`config.mk`:
```
export PLATFORM = ihp-sg13g2
export DESIGN_NAME = alu_arbiter
export DESIGN_NICKNAME = d
export VERILOG_FILES = /design/src/rtl/alu_arbiter_pkg.sv /design/src/rtl/alu_arbiter_add_sub_logic.sv /design/src/rtl/alu_arbiter.sv
export SDC_FILE = /design/constraint.sdc
export NUM_CORES = 1
export LEC_CHECK = 0
export ABC_CLOCK_PERIOD_IN_PS = 3600
export BUFFER_PORTS_ARGS = -buffer_cell sg13g2_buf_1
export CORE_MARGIN = 24
export CORE_UTILIZATION = 63
export DETAILED_ROUTE_END_ITERATION = 10
export PLACE_DENSITY = 0.89
export SLEW_MARGIN = 0
export SYNTH_ARGS = -nofsm -noshare
export SYNTH_HDL_FRONTEND = slang
export SYNTH_SLANG_ARGS = --single-unit
```
`constraint.sdc`:
```
create_clock -name clk -period 3.6 [get_ports clk]
set_input_delay 0.36 -clock clk [delete_from_list [all_inputs] [get_ports clk]]
set_output_delay 0.36 -clock clk [all_outputs]
set_load 0.01 [all_outputs]
```
`src/rtl/alu_arbiter_pkg.sv`:
```
// Shared types for alu_arbiter: ALU opcodes and the arbiter FSM states.
package alu_arbiter_pkg;

  typedef enum logic [1:0] {
    OP_ADD = 2'd0,
    OP_SUB = 2'd1,
    OP_INV = 2'd2,
    OP_CMP = 2'd3
  } op_e;

  typedef enum logic [1:0] {
    IDLE = 2'd0,
    EXEC = 2'd1,
    RESP = 2'd2
  } state_e;

endpackage

```
`src/rtl/alu_arbiter_add_sub_logic.sv`:
```
// Combinational ALU shared by both arbiter requesters; add/sub wrap modulo 2^WIDTH.
module add_sub_logic
  import alu_arbiter_pkg::*;
#(
  parameter int unsigned WIDTH = 16
) (
  input  op_e              op,
  input  logic [WIDTH-1:0] a,
  input  logic [WIDTH-1:0] b,
  output logic [WIDTH-1:0] r
);

  always_comb begin
    r = '0;
    case (op)
      OP_ADD:  r = a + b;
      OP_SUB:  r = a - b;
      OP_INV:  r = ~b;
      OP_CMP:  r[0] = (b < a);
      default: r = '0;
    endcase
  end

endmodule

```
`src/rtl/alu_arbiter.sv`:
```
// Two-requester arbiter in front of one shared ALU (IDLE -> EXEC -> RESP).
// Define ALU_ARBITER_RR_EN for round-robin tie-break; otherwise requester 0 wins ties.
module alu_arbiter
  import alu_arbiter_pkg::*;
#(
  parameter int unsigned WIDTH = 16
) (
  input  logic             clk,
  input  logic             rst_n,
  input  logic             req0_valid,
  output logic             req0_ready,
  input  logic [1:0]       req0_op,
  input  logic [WIDTH-1:0] req0_a,
  input  logic [WIDTH-1:0] req0_b,
  input  logic             req1_valid,
  output logic             req1_ready,
  input  logic [1:0]       req1_op,
  input  logic [WIDTH-1:0] req1_a,
  input  logic [WIDTH-1:0] req1_b,
  output logic             rsp_valid,
  input  logic             rsp_ready,
  output logic [WIDTH-1:0] rsp_r,
  output logic             rsp_id,
  output logic             busy
);

  state_e           state, state_nxt;
  logic             armed;
  op_e              op_q;
  logic [WIDTH-1:0] a_q, b_q;
  logic             id_q;
  logic [WIDTH-1:0] r_q;
  logic [WIDTH-1:0] alu_r;
  logic             grant;
  logic             accept;
`ifdef ALU_ARBITER_RR_EN
  logic             last_grant;
`endif

  add_sub_logic #(.WIDTH(WIDTH)) u_alu (
    .op (op_q),
    .a  (a_q),
    .b  (b_q),
    .r  (alu_r)
  );

  // Lone requester always wins; a tie goes to the policy selected at build time.
  always_comb begin
    grant = 1'b0;
    if (req1_valid && !req0_valid) begin
      grant = 1'b1;
    end else if (req1_valid && req0_valid) begin
`ifdef ALU_ARBITER_RR_EN
      grant = ~last_grant;
`else
      grant = 1'b0;
`endif
    end
  end

  // armed stays low for the first edge after reset release, so nothing is accepted there.
  always_ff @(posedge clk or negedge rst_n) begin
    if (!rst_n) begin
      state <= IDLE;
      armed <= 1'b0;
      op_q  <= OP_ADD;
      a_q   <= '0;
      b_q   <= '0;
      id_q  <= 1'b0;
      r_q   <= '0;
`ifdef ALU_ARBITER_RR_EN
      last_grant <= 1'b1;
`endif
    end else begin
      state <= state_nxt;
      armed <= 1'b1;
      if (accept) begin
        op_q <= grant ? op_e'(req1_op) : op_e'(req0_op);
        a_q  <= grant ? req1_a : req0_a;
        b_q  <= grant ? req1_b : req0_b;
        id_q <= grant;
`ifdef ALU_ARBITER_RR_EN
        last_grant <= grant;
`endif
      end
      if (state == EXEC) begin
        r_q <= alu_r;
      end
    end
  end

  always_comb begin
    state_nxt = state;
    case (state)
      IDLE:    if (accept) state_nxt = EXEC;
      EXEC:    state_nxt = RESP;
      RESP:    if (rsp_ready) state_nxt = IDLE;
      default: state_nxt = IDLE;
    endcase
  end

  always_comb begin
    req0_ready = (state == IDLE) && armed && req0_valid && !grant;
    req1_ready = (state == IDLE) && armed && req1_valid && grant;
    accept     = req0_ready || req1_ready;
    rsp_valid  = (state == RESP);
    busy       = (state != IDLE);
    rsp_r      = r_q;
    rsp_id     = id_q;
  end

endmodule
```
# Yosys cells after proc, flatten, opt, wreduce, memory -nomap -nowiden
# Index checks and enable logic that the tools add are counted.
# op_classes
shifts	0
multipliers	0
magnitude_cmp	1
div	0
reduce_logical	13
n_mux	9
add_sub_neg	2
eq_ne	7
bitwise_logic	1
# ops
operator	n
15-bit one-hot mux with 3 select lines	1
16-bit two-way mux	2
16-bit adder	1
16-bit less-than comparator	1
16-bit inverter	1
16-bit subtractor	1
2-bit == test, second input constant	3
1-bit logical AND	6
2-bit two-way mux	3
2-bit one-hot mux with 3 select lines	1
2-bit by 1-bit == test with 1-bit output, second input constant	2
2-bit zero test	2
1-bit one-hot mux with 4 select lines	1
1-bit zero test	2
2-bit by 1-bit != test with 1-bit output, second input constant	1
2-bit != test, second input constant	1
2-bit AND reduction	1
2-bit nonzero test	1
1-bit logical OR	1
1-bit two-way mux	1
# totals
romBits	0
output_inout_bits	21
mem_bits_rw	0
input_bits	73
word_cells	40
register_bits	54
memories	0
latch_bits	0

# Depth between registers and ports, before layout
# Gate-level depths: netlist of the first run.
# logic_depth
ltp_word	8
ltp_mapped	12
mapped_depth_nobuf	10

# By module
# From an unflattened synthesis of the first run, not the netlist that was laid out.
# unflattened
cells_unflattened	487
area_unflattened_um2	7741.7
# by_module_without_submodules
module	cells_per_inst	seq_area_each_um2	n_inst	area_per_inst_um2
alu_arbiter	164	2645.4	1	4523.3
add_sub_logic	323	0.0	1	3218.4

# Worst setup path after synthesis of the first run
# OpenSTA, ideal clock, no wires.
# synth_timing
path_kind	flip-flop to flip-flop
startpoint	register a_q[0]
endpoint	register r_q[15], in the netlist rsp_r[15]
setup_slack_ns	1.980
t_required_ns	3.473
t_arrival_ns	1.492
setup_time_ns	0.127
path_stages_with_launch	12
path_cell_list	dfrbpq_1 > buf_16 > nand2b_2 > a221oi_1 > nor3_2 > o21ai_1 > and2_1 > a221oi_1 > or4_1 > a21oi_2 > mux2_1 > o21ai_1
# synth_via
elab_chain_cells	2
elab_cells_between_ends	3
cone_classes	add/sub (2); mux (1)
# synth_lines
item	line	text
from (decl)	alu_arbiter.sv:30	logic [WIDTH-1:0] a_q, b_q;
from (signal assigned)	alu_arbiter.sv:79	a_q <= grant ? req1_a : req0_a;
16-bit subtractor or 16-bit adder (tied branches)	alu_arbiter_add_sub_logic.sv:17, alu_arbiter_add_sub_logic.sv:16	
15-bit one-hot mux with 3 select lines *	alu_arbiter_add_sub_logic.sv:15	case (op)
to (signal assigned)	alu_arbiter.sv:87	r_q <= alu_r;
to (decl)	alu_arbiter.sv:32	logic [WIDTH-1:0] r_q;
# Mark *: on every way between the ends. The rest lies on a longest branch, timed or not.
# A chain may end at the register's enable or synchronous reset.

# Final worst setup path of the first run
# layout_timing
startpoint	register b_q[4]
endpoint	register r_q[14], in the netlist rsp_r[14]
# layout_via
elab_chain_cells	2
elab_cells_between_ends	3
cone_classes	add/sub (2); mux (1)
# layout_lines
item	line	text
from (decl)	alu_arbiter.sv:30	
from (signal assigned)	alu_arbiter.sv:80	b_q <= grant ? req1_b : req0_b;
16-bit subtractor or 16-bit adder (tied branches)	alu_arbiter_add_sub_logic.sv:17, alu_arbiter_add_sub_logic.sv:16	
15-bit one-hot mux with 3 select lines *	alu_arbiter_add_sub_logic.sv:15	
# Marked as above.

==> metrics.yaml, run 1 <==
timing:
  setup_viol: 0
  period_share_pct: 55.8
  fin_skew_ps: 9.47
  whs_ps: 285
  fin_tns_setup_ps: 0
  rsz0062_at_grt: "false"
  finalMaxSlewViolations: 0
  hold_viol: 0
  worst_slack_ps: 1590
  tightest_slew_ps: 404
  finalWorstPathRequiredPeriod_ps: 2010
  relSlewSlack_pct: 83.9
  fmax_mhz: 498
  drv_fanout: 0
global_route:
  antenna_found_initial: 0
  grt_pass1_wl_um: 28000
  overflow: 0
  grt_max_degree: 9
  grt_pass1_vias: 4507
  gr-usage-all-layers_pct: 9.01
worst_setup_path:
  crit_path_top_delay_cell: "a221oi_1"
  critical_path_required_ps: 3720
  path_class: "reg -> reg"
  cp_num_buf_inv: 1
  worstSetupEndpointType: "register"
  critPathArrivalTime_ps: 2120
  r2r_setup_slack_ps: 1590
  crit_path_max_incr_delay_ps: 310
  path_delay_family: "compound AO/OA/AOI/OAI gates"
  worstPathMaxFanout: 7
  start_kind: "register"
  crit_chain: "buf_1, or2_1, nand2_1, a221oi_1, nand3_1, a221oi_1, o21ai_1, o21ai_1, xnor2_1, a221oi_1, a21oi_1"
  crit_top_cell: "a221oi_1"
power_and_ir_drop:
  power_frac_clock_pct: 6.7
  power_density_nw_per_um2: 366
  p_int_mw: 1.93
  p_comb_share_pct: 53.0
  switchingPower_mw: 1.29
  power_mw: 3.23
  p_sw_share_pct: 40.1
  power_frac_seq_pct: 40.4
  leakagePower_nw: 274
  irDropWorstVdd_v: 0.00901
route:
  wl_metal4_um: 1010
  drtAntennaViolNets: 0
  vias: 4625
  drc_errors: 0
  wl_um: 17500
  wl_metal2_um: 8120
  routedWlPerCell_um: 24.6
  top_layer_used: "Metal5"
  avgViaCountPerCell: 6.48
  drt_iter0_drc: 354
  drtPass1Iterations: 5
  dr_wl_metal3_um: 8400
logic_synthesis:
  yosys.area_share.simple_pct: 26.0
  synth_compound_area_share_pct: 19.1
  synth_area_leaders: "dfrbpq_1 32%, o21ai_1 7.7%, mux2_1 6.8%"
  yosys_warnings: 1
  synth_seq_cells: 54
  synth_top_area_share_pct: 31.9
  synth_xor_xnor_area_share_pct: 5.95
  ys_seq_area_share_pct: 31.9
  synth_mux_area_share_pct: 6.79
  synth_fp_nets: 689
  synth_comb_area_leader: "simple AND/OR/NAND/NOR gates"
  yosysTopAreaCell: "dfrbpq_1"
  postSynthAreaPerCell_um2: 13.5
  syn_area_um2: 8290
  yosysUniqueCellTypes: 38
  ys.flop_type: "dfrbpq_1"
  syn_inst: 616
clock_tree:
  clockBufferDepth: 2
  numCtsBuffers: 9
  cts_setup_buffers: 0
  clock_latency_ps: 240
  cts_hold_buf: 0
  numClockSinks: 54
  root_buffer: "buf_4"
  ctsResizeCount: 0
  htreeDepth: 3
  cts_tree: "built"
  path_clk_slew_ps: 50
placement:
  place_area_um2: 8670
  gp_congestion: 0.553
  port_buffers: 93
  pre_cts_ws_ps: 1610
  post-place-cells: 703
  dp_hpwl_um: 14700
finish:
  fin_nets: 787
  fill_cells: 632
  fin_util_pct: 70.4
  area.growth.synth_to_final_pct: 6.30
  multi_input_area_um2: 4800
  drive_gt1_share_pct: 2.66
  antennaDiodeCount: 0
  final_area_um2: 8810
  fin_cells: 714
  ff_latch_area_um2: 2650
floorplanning:
  dieArea_um2: 26500
  rows: 29
  die_h_um: 163
  die_w_um: 163
  io_pins: 94
  core_um2: 12500
  nWellTaps: 0
  start_util_pct: 66.2
status:
  status: "finished clean"
job:
  cap_violations: 0
min_path:
  hold_path.class: "reg -> reg"
[cell type report]
type | count | share of cell area [%]
clock buffers | 9 | 1.48
clock inverters | 2 | 0.124
inverters | 32 | 2.06
multi-input cells | 473 | 54.5
flip-flops and latches | 54 | 30.0
tie cells | 1 | 0.0824
repair buffers | 143 | 11.8
[worst min-delay path, stage by stage, from the launching register on]
cell,delay [ps]
dfrbpq_1,180
nand2_1,30
o21ai_1,40
[cell families after synthesis]
kind of cell           count (synthesis)
AND/OR/NAND/NOR                      252
AO/OA/AOI/OAI                        156
buffers and inverters                 88
flip-flops                            54
XOR/XNOR                              34
multiplexers                          31
other                                  1
[power by group through the flow]
stage	Sequential [mW]	Combinational, mW	Clock, mW
after floorplan	1.22	1.47	0
after global placement	1.30	1.61	0
after detailed placement	1.31	1.67	0
after CTS	1.30	1.68	0.221
after global routing	1.33	1.89	0.244
final	1.30	1.71	0.215
[metal layers]
metal   GRT usage [%]  vias up
Metal4          0.172        3
Metal3           15.0      204
Metal5              0        -
Metal2           21.6     2079
Metal1              -     2339
[synthesized netlist by cell type (all sizes together) (16+ instances only)]
library cell and n:
a21oi 44, a221oi 20, buf 55, dfrbpq 54, inv 32, mux2 31, nand2 75, nand2b 18
nor2 64, nor2b 16, o21ai 70, xnor2 26
[cell usage in the layout (no fill, tap or decap), types with 2 or more instances in the layout]
cell type	count
a21o_1	10
a21oi_1	43
a221oi_1	20
a22oi_1	12
and2_1	11
and4_1	2
buf_1	143
buf_4	9
dfrbpq_1	54
inv_1	30
inv_2	4
mux2_1	31
nand2_1	75
nand2b_1	17
nand3_1	15
nand3b_1	4
nand4_1	9
nor2_1	64
nor2b_1	16
nor3_1	8
nor4_1	6
o21ai_1	70
or2_1	9
or2_2	2
or3_1	6
or4_1	4
xnor2_1	26
xor2_1	8
[flip-flops by register name, summed over array words and instances (netlist names)]
signal,cells
a_q,16
rsp_id,1
state,2
rsp_r,16
b_q,16
armed,1
op_q,2
[worst paths after layout]
check | from | cells past startpoint | to
setup / recovery | b_q[4] | 11 | rsp_r[14]
hold / removal | rsp_r[7] | 2 | rsp_r[7]
setup reg to reg | b_q[4] | 11 | rsp_r[14]
hold reg to reg | rsp_r[7] | 2 | rsp_r[7]
max in group asynchronous | rst_n | 4 | rsp_r[0]
min in group asynchronous | rst_n | 1 | rsp_id
(Power assumes the default switching activity.)
==> inputs of run 2 (changes only) <==
- ABC_AREA: unset -> 1
- ABC_CLOCK_PERIOD_IN_PS: 3600 -> 1700
- CORE_UTILIZATION: 63 -> 51
- PLACE_DENSITY: 0.89 -> 0.79
- clock period: 3.6 -> 1.7 ns (I/O delays scaled with it)
==> run 2 against run 1 <==
  * Sequential cell count is the same
  * Core utilization down 2.4 points
  * Non-clock buffer count rose by 92
  * Worst hold slack worse by 170 ps
  * Largest power group unchanged
  * The run now ends with negative setup slack unresolved
  * Largest cell class unchanged
==> metrics.yaml, run 2 <==
floorplanning:
  start_util_pct: 53.7
  rows: 29
  die_w_um: 163
  io_pins: 94
  nWellTaps: 0
  dieArea_um2: 26700
  core_um2: 12600
  die_h_um: 163
logic_synthesis:
  syn_area_um2: 6780
  yosysTopAreaCell: "dfrbpq_1"
  synth_compound_area_share_pct: 20.6
  synth_top_area_share_pct: 39.0
  yosys-top-cells-count: "71 x a21oi_1, 69 x inv_1, 66 x nor2_1"
  yosysUniqueCellTypes: 28
  yosys.area_share.simple_pct: 30.4
  synth_most_common_cell: "a21oi_1"
  ys.flop_type: "dfrbpq_1"
  yosys_warnings: 1
  synth_xor_xnor_area_share_pct: 1.71
  synth_mux_area_share_pct: 0.267
  ys_seq_area_share_pct: 39.0
  synth_area_leaders: "dfrbpq_1 39%, a21oi_1 9.5%, o21ai_1 7.4%"
  synth_fp_nets: 615
  synth_comb_area_leader: "simple AND/OR/NAND/NOR gates"
  syn_inst: 542
  synth_seq_cells: 54
  postSynthAreaPerCell_um2: 12.5
power_and_ir_drop:
  p_sw_share_pct: 39.5
  power_density_nw_per_um2: 772
  power_frac_seq_pct: 40.0
  power_frac_clock_pct: 7.8
  leakagePower_nw: 298
  p_int_mw: 4.01
  p_comb_share_pct: 52.2
  switchingPower_mw: 2.61
  irDropWorstVdd_v: 0.0142
worst_setup_path:
  worstSetupEndpointType: "register"
  reg2reg_depth: 25
  r2r_setup_slack_ps: -270
  path_class: "reg -> reg"
  worstReg2RegEnd: "rsp_r[15]"
  critical_path_required_ps: 1830
  r2r-start: "a_q[2]"
  critPathArrivalTime_ps: 2100
  worstPathMaxFanout: 4
  start_kind: "register"
route:
  avgViaCountPerCell: 5.97
  vias: 4611
  drc_errors: 0
  wl_um: 18300
  routedWlPerCell_um: 23.7
  drtAntennaViolNets: 0
  drt_iter0_drc: 361
  drtPass1Iterations: 4
finish:
  fill_cells: 639
  drive_gt1_share_pct: 9.96
  fin_nets: 841
  layout_commonest_cell: "buf_1"
  area.growth.synth_to_final_pct: 26.5
  antennaDiodeCount: 0
  layout_common_cells: "233 x buf_1, 71 x inv_1, 70 x a21oi_1, 64 x nor2_1, 55 x o21ai_1"
timing:
  finalMaxSlewViolations: 0
  relSlewSlack_pct: 90.6
  hold_viol: 0
  finalWorstPathRequiredPeriod_ps: 1970
  drv_fanout: 0
  setup_viol: 11
  fin_tns_setup_ps: -1940
  period_share_pct: 116
  fmax_mhz: 508
  rsz0062_at_grt: "true"
  worst_slack_ps: -270
  tightest_slew_ps: 235
  whs_ps: 112
  fin_skew_ps: 5.93
global_route:
  antenna_found_initial: 0
  overflow: 0
  grt_pass1_vias: 4480
  grt_pass1_wl_um: 28300
  gr-usage-all-layers_pct: 9.40
  grt_max_degree: 9
clock_tree:
  cts_hold_buf: 0
  root_buffer: "buf_4"
  htreeDepth: 3
  numClockSinks: 54
  cts_tree: "built"
  path_clk_slew_ps: 50
  clock_latency_ps: 240
  clockBufferDepth: 2
  numCtsBuffers: 9
job:
  cap_violations: 0
placement:
  port_buffers: 93
  dp_hpwl_um: 13500
  gp_congestion: 0.566
  pre_cts_ws_ps: -111
min_path:
  hold_path.class: "in -> reg"
  hold_path.startpoint: "rsp_ready"
  hold_end: "state[1]"
  min_delay_path_depth: 3
status:
  violations: "negative setup slack"
  status: "finished with violations"
[run 2: cell types whose count changed after synthesis, moves of 9 or more]
cell,change
inv_1,+41
buf_1,-10
nand2_2,+38
a21oi_1,+28
nand2b_1,+22
xnor2_1,-22
nand2_1,-18
o21ai_1,-15
mux2_1,-30
nor2b_1,-14
or2_1,-9
a221oi_1,-15
[run 2: worst max path at each step]
stage	from	to	cells past startpoint
6_report	a_q[2]	rsp_r[15]	25
4_1_cts	a_q[0]	rsp_r[15]	25
2_1_floorplan	b_q[0]	rsp_r[15]	25
3_3_place_gp	a_q[1]	rsp_r[15]	25
3_5_place_dp	a_q[1]	rsp_r[15]	25
5_1_grt	b_q[1]	rsp_r[15]	29
[run 2: cells by family after synthesis]
kind of cell / count (synthesis)
AOI/OAI and AO/OA: 147
xor gates and xnor gates: 8
buffers and inverters: 91
DFF: 54
muxes: 1
other: 1
and+or+nand+nor: 240
[run 2: per-layer routing]
layer / vias to the layer above / routed length, µm / GRT usage (%) / share of wire, %
Metal1: 2255 / - / - / -
Metal2: 1993 / 8410 / 23.3 / 46
Metal3: 349 / 7610 / 13.6 / 42
Metal4: 14 / 2280 / 1.93 / 12
Metal5: - / 41 / 0 / 0.22
[run 2: final cells by class]
class | instances | area (µm²) | share of cell area (%)
Clock buffer | 14 | 167 | 1.95
Clock inverter | 2 | 10.9 | 0.127
Multi-Input combinational cell | 396 | 3630 | 42.3
Sequential cell | 54 | 2660 | 31.0
Inverter | 71 | 390 | 4.55
Tie cell | 1 | 7.26 | 0.0846
Timing Repair Buffer | 235 | 1720 | 20.0
[run 2: worst max-delay path: stages, from the launching register on]
cell and delay (ps):
dfrbpq_2 200, xor2_1 110, buf_2 120, nand2_2 80, nand2_2 60, nand2_2 50
nand2_2 40, nand2_2 50, nand2_2 30, nand3_1 80, nand2_2 70, nand2_2 60
nand2_2 50, nand2_2 60, nand2_2 50, nand3_1 130, nand2_2 70, nand3_1 120
nand2_2 70, nand3_1 80, nand2_1 60, nor2b_2 40, nor2b_2 50, nand2_2 50
nand2_2 30, nand2_2 40
[run 2: timing repair]
item                       4_1_cts  5_1_grt
pin swaps                        8       15
hold endpoints to repair         0        0
resized for setup                4        6
setup endpoints to repair        5       13
setup buffers                   66       19
[run 2: metrics by stage]
step / utilization (%) / instances / cell area (µm²) / total power [mW]
floorplan: - / 542 / 6790 / 4.46
global placement: 62.7 / 697 / 7920 / 5.30
detailed placement: 62.7 / 697 / 7920 / 5.44
CTS: 68.0 / 779 / 8590 / 6.38
global route: 67.9 / 773 / 8580 / 7.09
finish: 67.9 / 773 / 8580 / 6.62
[run 2: power by group through the flow]
| stage | Sequential [mW] | Clock [mW] | Combinational (mW) |
|---|---|---|---|
| after global placement | 2.63 | 0 | 2.66 |
| after detailed placement | 2.66 | 0 | 2.77 |
| after global routing | 2.69 | 0.574 | 3.83 |
| after CTS | 2.64 | 0.531 | 3.21 |
| final | 2.65 | 0.519 | 3.46 |
| after floorplan | 2.64 | 0 | 1.82 |
==> inputs of run 3 (changes only) <==
- SKIP_LAST_GASP: unset -> 1
==> run 3 against run 2 <==
  * The run still ends with negative setup slack unresolved
  * Critical path type unchanged
  * Sequential cell count unchanged
  * Via count decreased by 2.1%
  * Critical endpoint is now rsp_r[2]
  * Highest routed layer unchanged
  * Combinational power about the same
==> metrics.yaml, run 3 (synthesized netlist as in run 2, its figures left out) <==
worst_setup_path:
  crit_top_cell: "buf_1"
  critPathArrivalTime_ps: 2140
  worstSetupEndpointType: "register"
  crit_chain: "nor2_2, o21ai_1, buf_1, buf_1, buf_1, buf_1, buf_1, buf_1, buf_1, buf_1, buf_1, buf_1, buf_1, buf_1, buf_1, buf_1, buf_1, a21oi_2, a221oi_1, a21oi_1"
  path_delay_family: "buffers and inverters"
  cp_num_buf_inv: 15
  crit_path_max_incr_delay_ps: 230
  crit_path_top_delay_cell: "dfrbpq_2"
  path_class: "reg -> reg"
  start_kind: "register"
  worstPathMaxFanout: 5
  critical_path_required_ps: 1820
  r2r_setup_slack_ps: -320
power_and_ir_drop:
  power_frac_seq_pct: 39.8
  power_density_nw_per_um2: 775
  irDropWorstVdd_v: 0.0103
  p_int_mw: 4.04
  switchingPower_mw: 2.62
  p_sw_share_pct: 39.3
  leakagePower_nw: 297
  power_mw: 6.66
  power_frac_clock_pct: 7.8
  p_comb_share_pct: 52.5
floorplanning:
  start_util_pct: 53.7
  core_um2: 12600
  nWellTaps: 0
  rows: 29
  io_pins: 94
  dieArea_um2: 26700
  die_w_um: 163
  die_h_um: 163
route:
  avgViaCountPerCell: 5.89
  drtAntennaViolNets: 0
  routedWlPerCell_um: 23.9
  drt_iter0_drc: 376
  drc_errors: 0
  wl_um: 18300
  drtPass1Iterations: 4
  vias: 4515
min_path:
  hold_path.class: "in -> reg"
finish:
  final_area_um2: 8600
  fin_nets: 835
  antennaDiodeCount: 0
  layout_common_cells: "222 x buf_1, 70 x inv_1, 68 x a21oi_1, 63 x nor2_1, 55 x o21ai_1"
  layout_commonest_cell: "buf_1"
  fin_util_pct: 68.1
  area.growth.synth_to_final_pct: 26.8
  drive_gt1_share_pct: 11.6
status:
  violations: "negative setup slack"
  status: "finished with violations"
timing:
  drv_fanout: 0
  finalMaxSlewViolations: 0
  setup_viol: 10
  fin_skew_ps: 5.08
  relSlewSlack_pct: 90.6
  hold_viol: 0
  period_share_pct: 119
  worst_slack_ps: -319
  finalWorstPathRequiredPeriod_ps: 2020
  tightest_slew_ps: 235
  rsz0062_at_grt: "true"
  fmax_mhz: 495
global_route:
  grt_pass1_vias: 4450
  overflow: 0
  grt_max_degree: 9
  gr-usage-all-layers_pct: 9.38
  grt_pass1_wl_um: 28200
  antenna_found_initial: 0
placement:
  port_buffers: 93
  gp_congestion: 0.566
  place_area_um2: 7920
  dp_hpwl_um: 13500
clock_tree:
  cts_tree: "built"
  clock_latency_ps: 240
  path_clk_slew_ps: 50
  numCtsBuffers: 9
  root_buffer: "buf_4"
  numClockSinks: 54
  cts_hold_buf: 0
  clockBufferDepth: 2
  htreeDepth: 3
job:
  cap_violations: 0
-- run 3: power by group through the flow --
stage	registers, mW	clock network, mW	logic, mW
after floorplan	2.64	0	1.82
after global placement	2.63	0	2.66
after detailed placement	2.66	0	2.77
after CTS	2.64	0.531	3.20
after global routing	2.69	0.570	3.85
final	2.65	0.519	3.49
-- run 3: area by class of cell --
class                           instances  area, µm²
Clock inverter                          2       10.9
Fill cell                             642       4030
Clock buffer                           14        167
Inverter                               71        392
Timing Repair Buffer                  229       1710
Sequential cell                        54       2660
Tie cell                                1       7.26
Multi-Input combinational cell        396       3650
-- run 3: per-layer routing --
metal	up-vias	wire, µm	global-route usage, %
Metal5	-	22	0
Metal4	2	2110	1.89
Metal3	282	7520	13.6
Metal2	1990	8670	23.4
Metal1	2241	-	-
-- run 3: worst paths after layout --
path,startpoint,to,cells after the start
min in group asynchronous,rst_n,b_q[9],1
max in group asynchronous,rst_n,rsp_r[13],3
worst max register to register,a_q[1],rsp_r[2],20
worst min register to register,rsp_r[2],rsp_r[2],2
worst min-delay path,rsp_ready,state[1],3
worst max-delay path,a_q[1],rsp_r[2],20
-- run 3: timing repair --
item                       in CTS  in global routing
pin swaps                       7                 22
setup buffers                  66                 27
gates cloned                    0                  0
gates resized for setup         2                 22
setup endpoints to repair       5                 13
-- run 3: metrics by stage --
step / hold WS (ps) / setup TNS (ps) / std cells / setup WS [ps]
4_1_cts: 99.7 / -824 / 779 / -117
6_report: 116 / -1700 / 767 / -319
5_1_grt: 111 / -2850 / 767 / -411
3_5_place_dp: 283 / -384 / 697 / -111
2_1_floorplan: 267 / -14.6 / 542 / -14.6
3_3_place_gp: 280 / -20.2 / 697 / -20.2
-- run 3: worst reg2reg max path: cells and delay by family, from the launching register on --
kind	cells	stage delay, ps
flops	1	230
buf+inv	15	1120
simple gates	1	40
compound gates	4	500
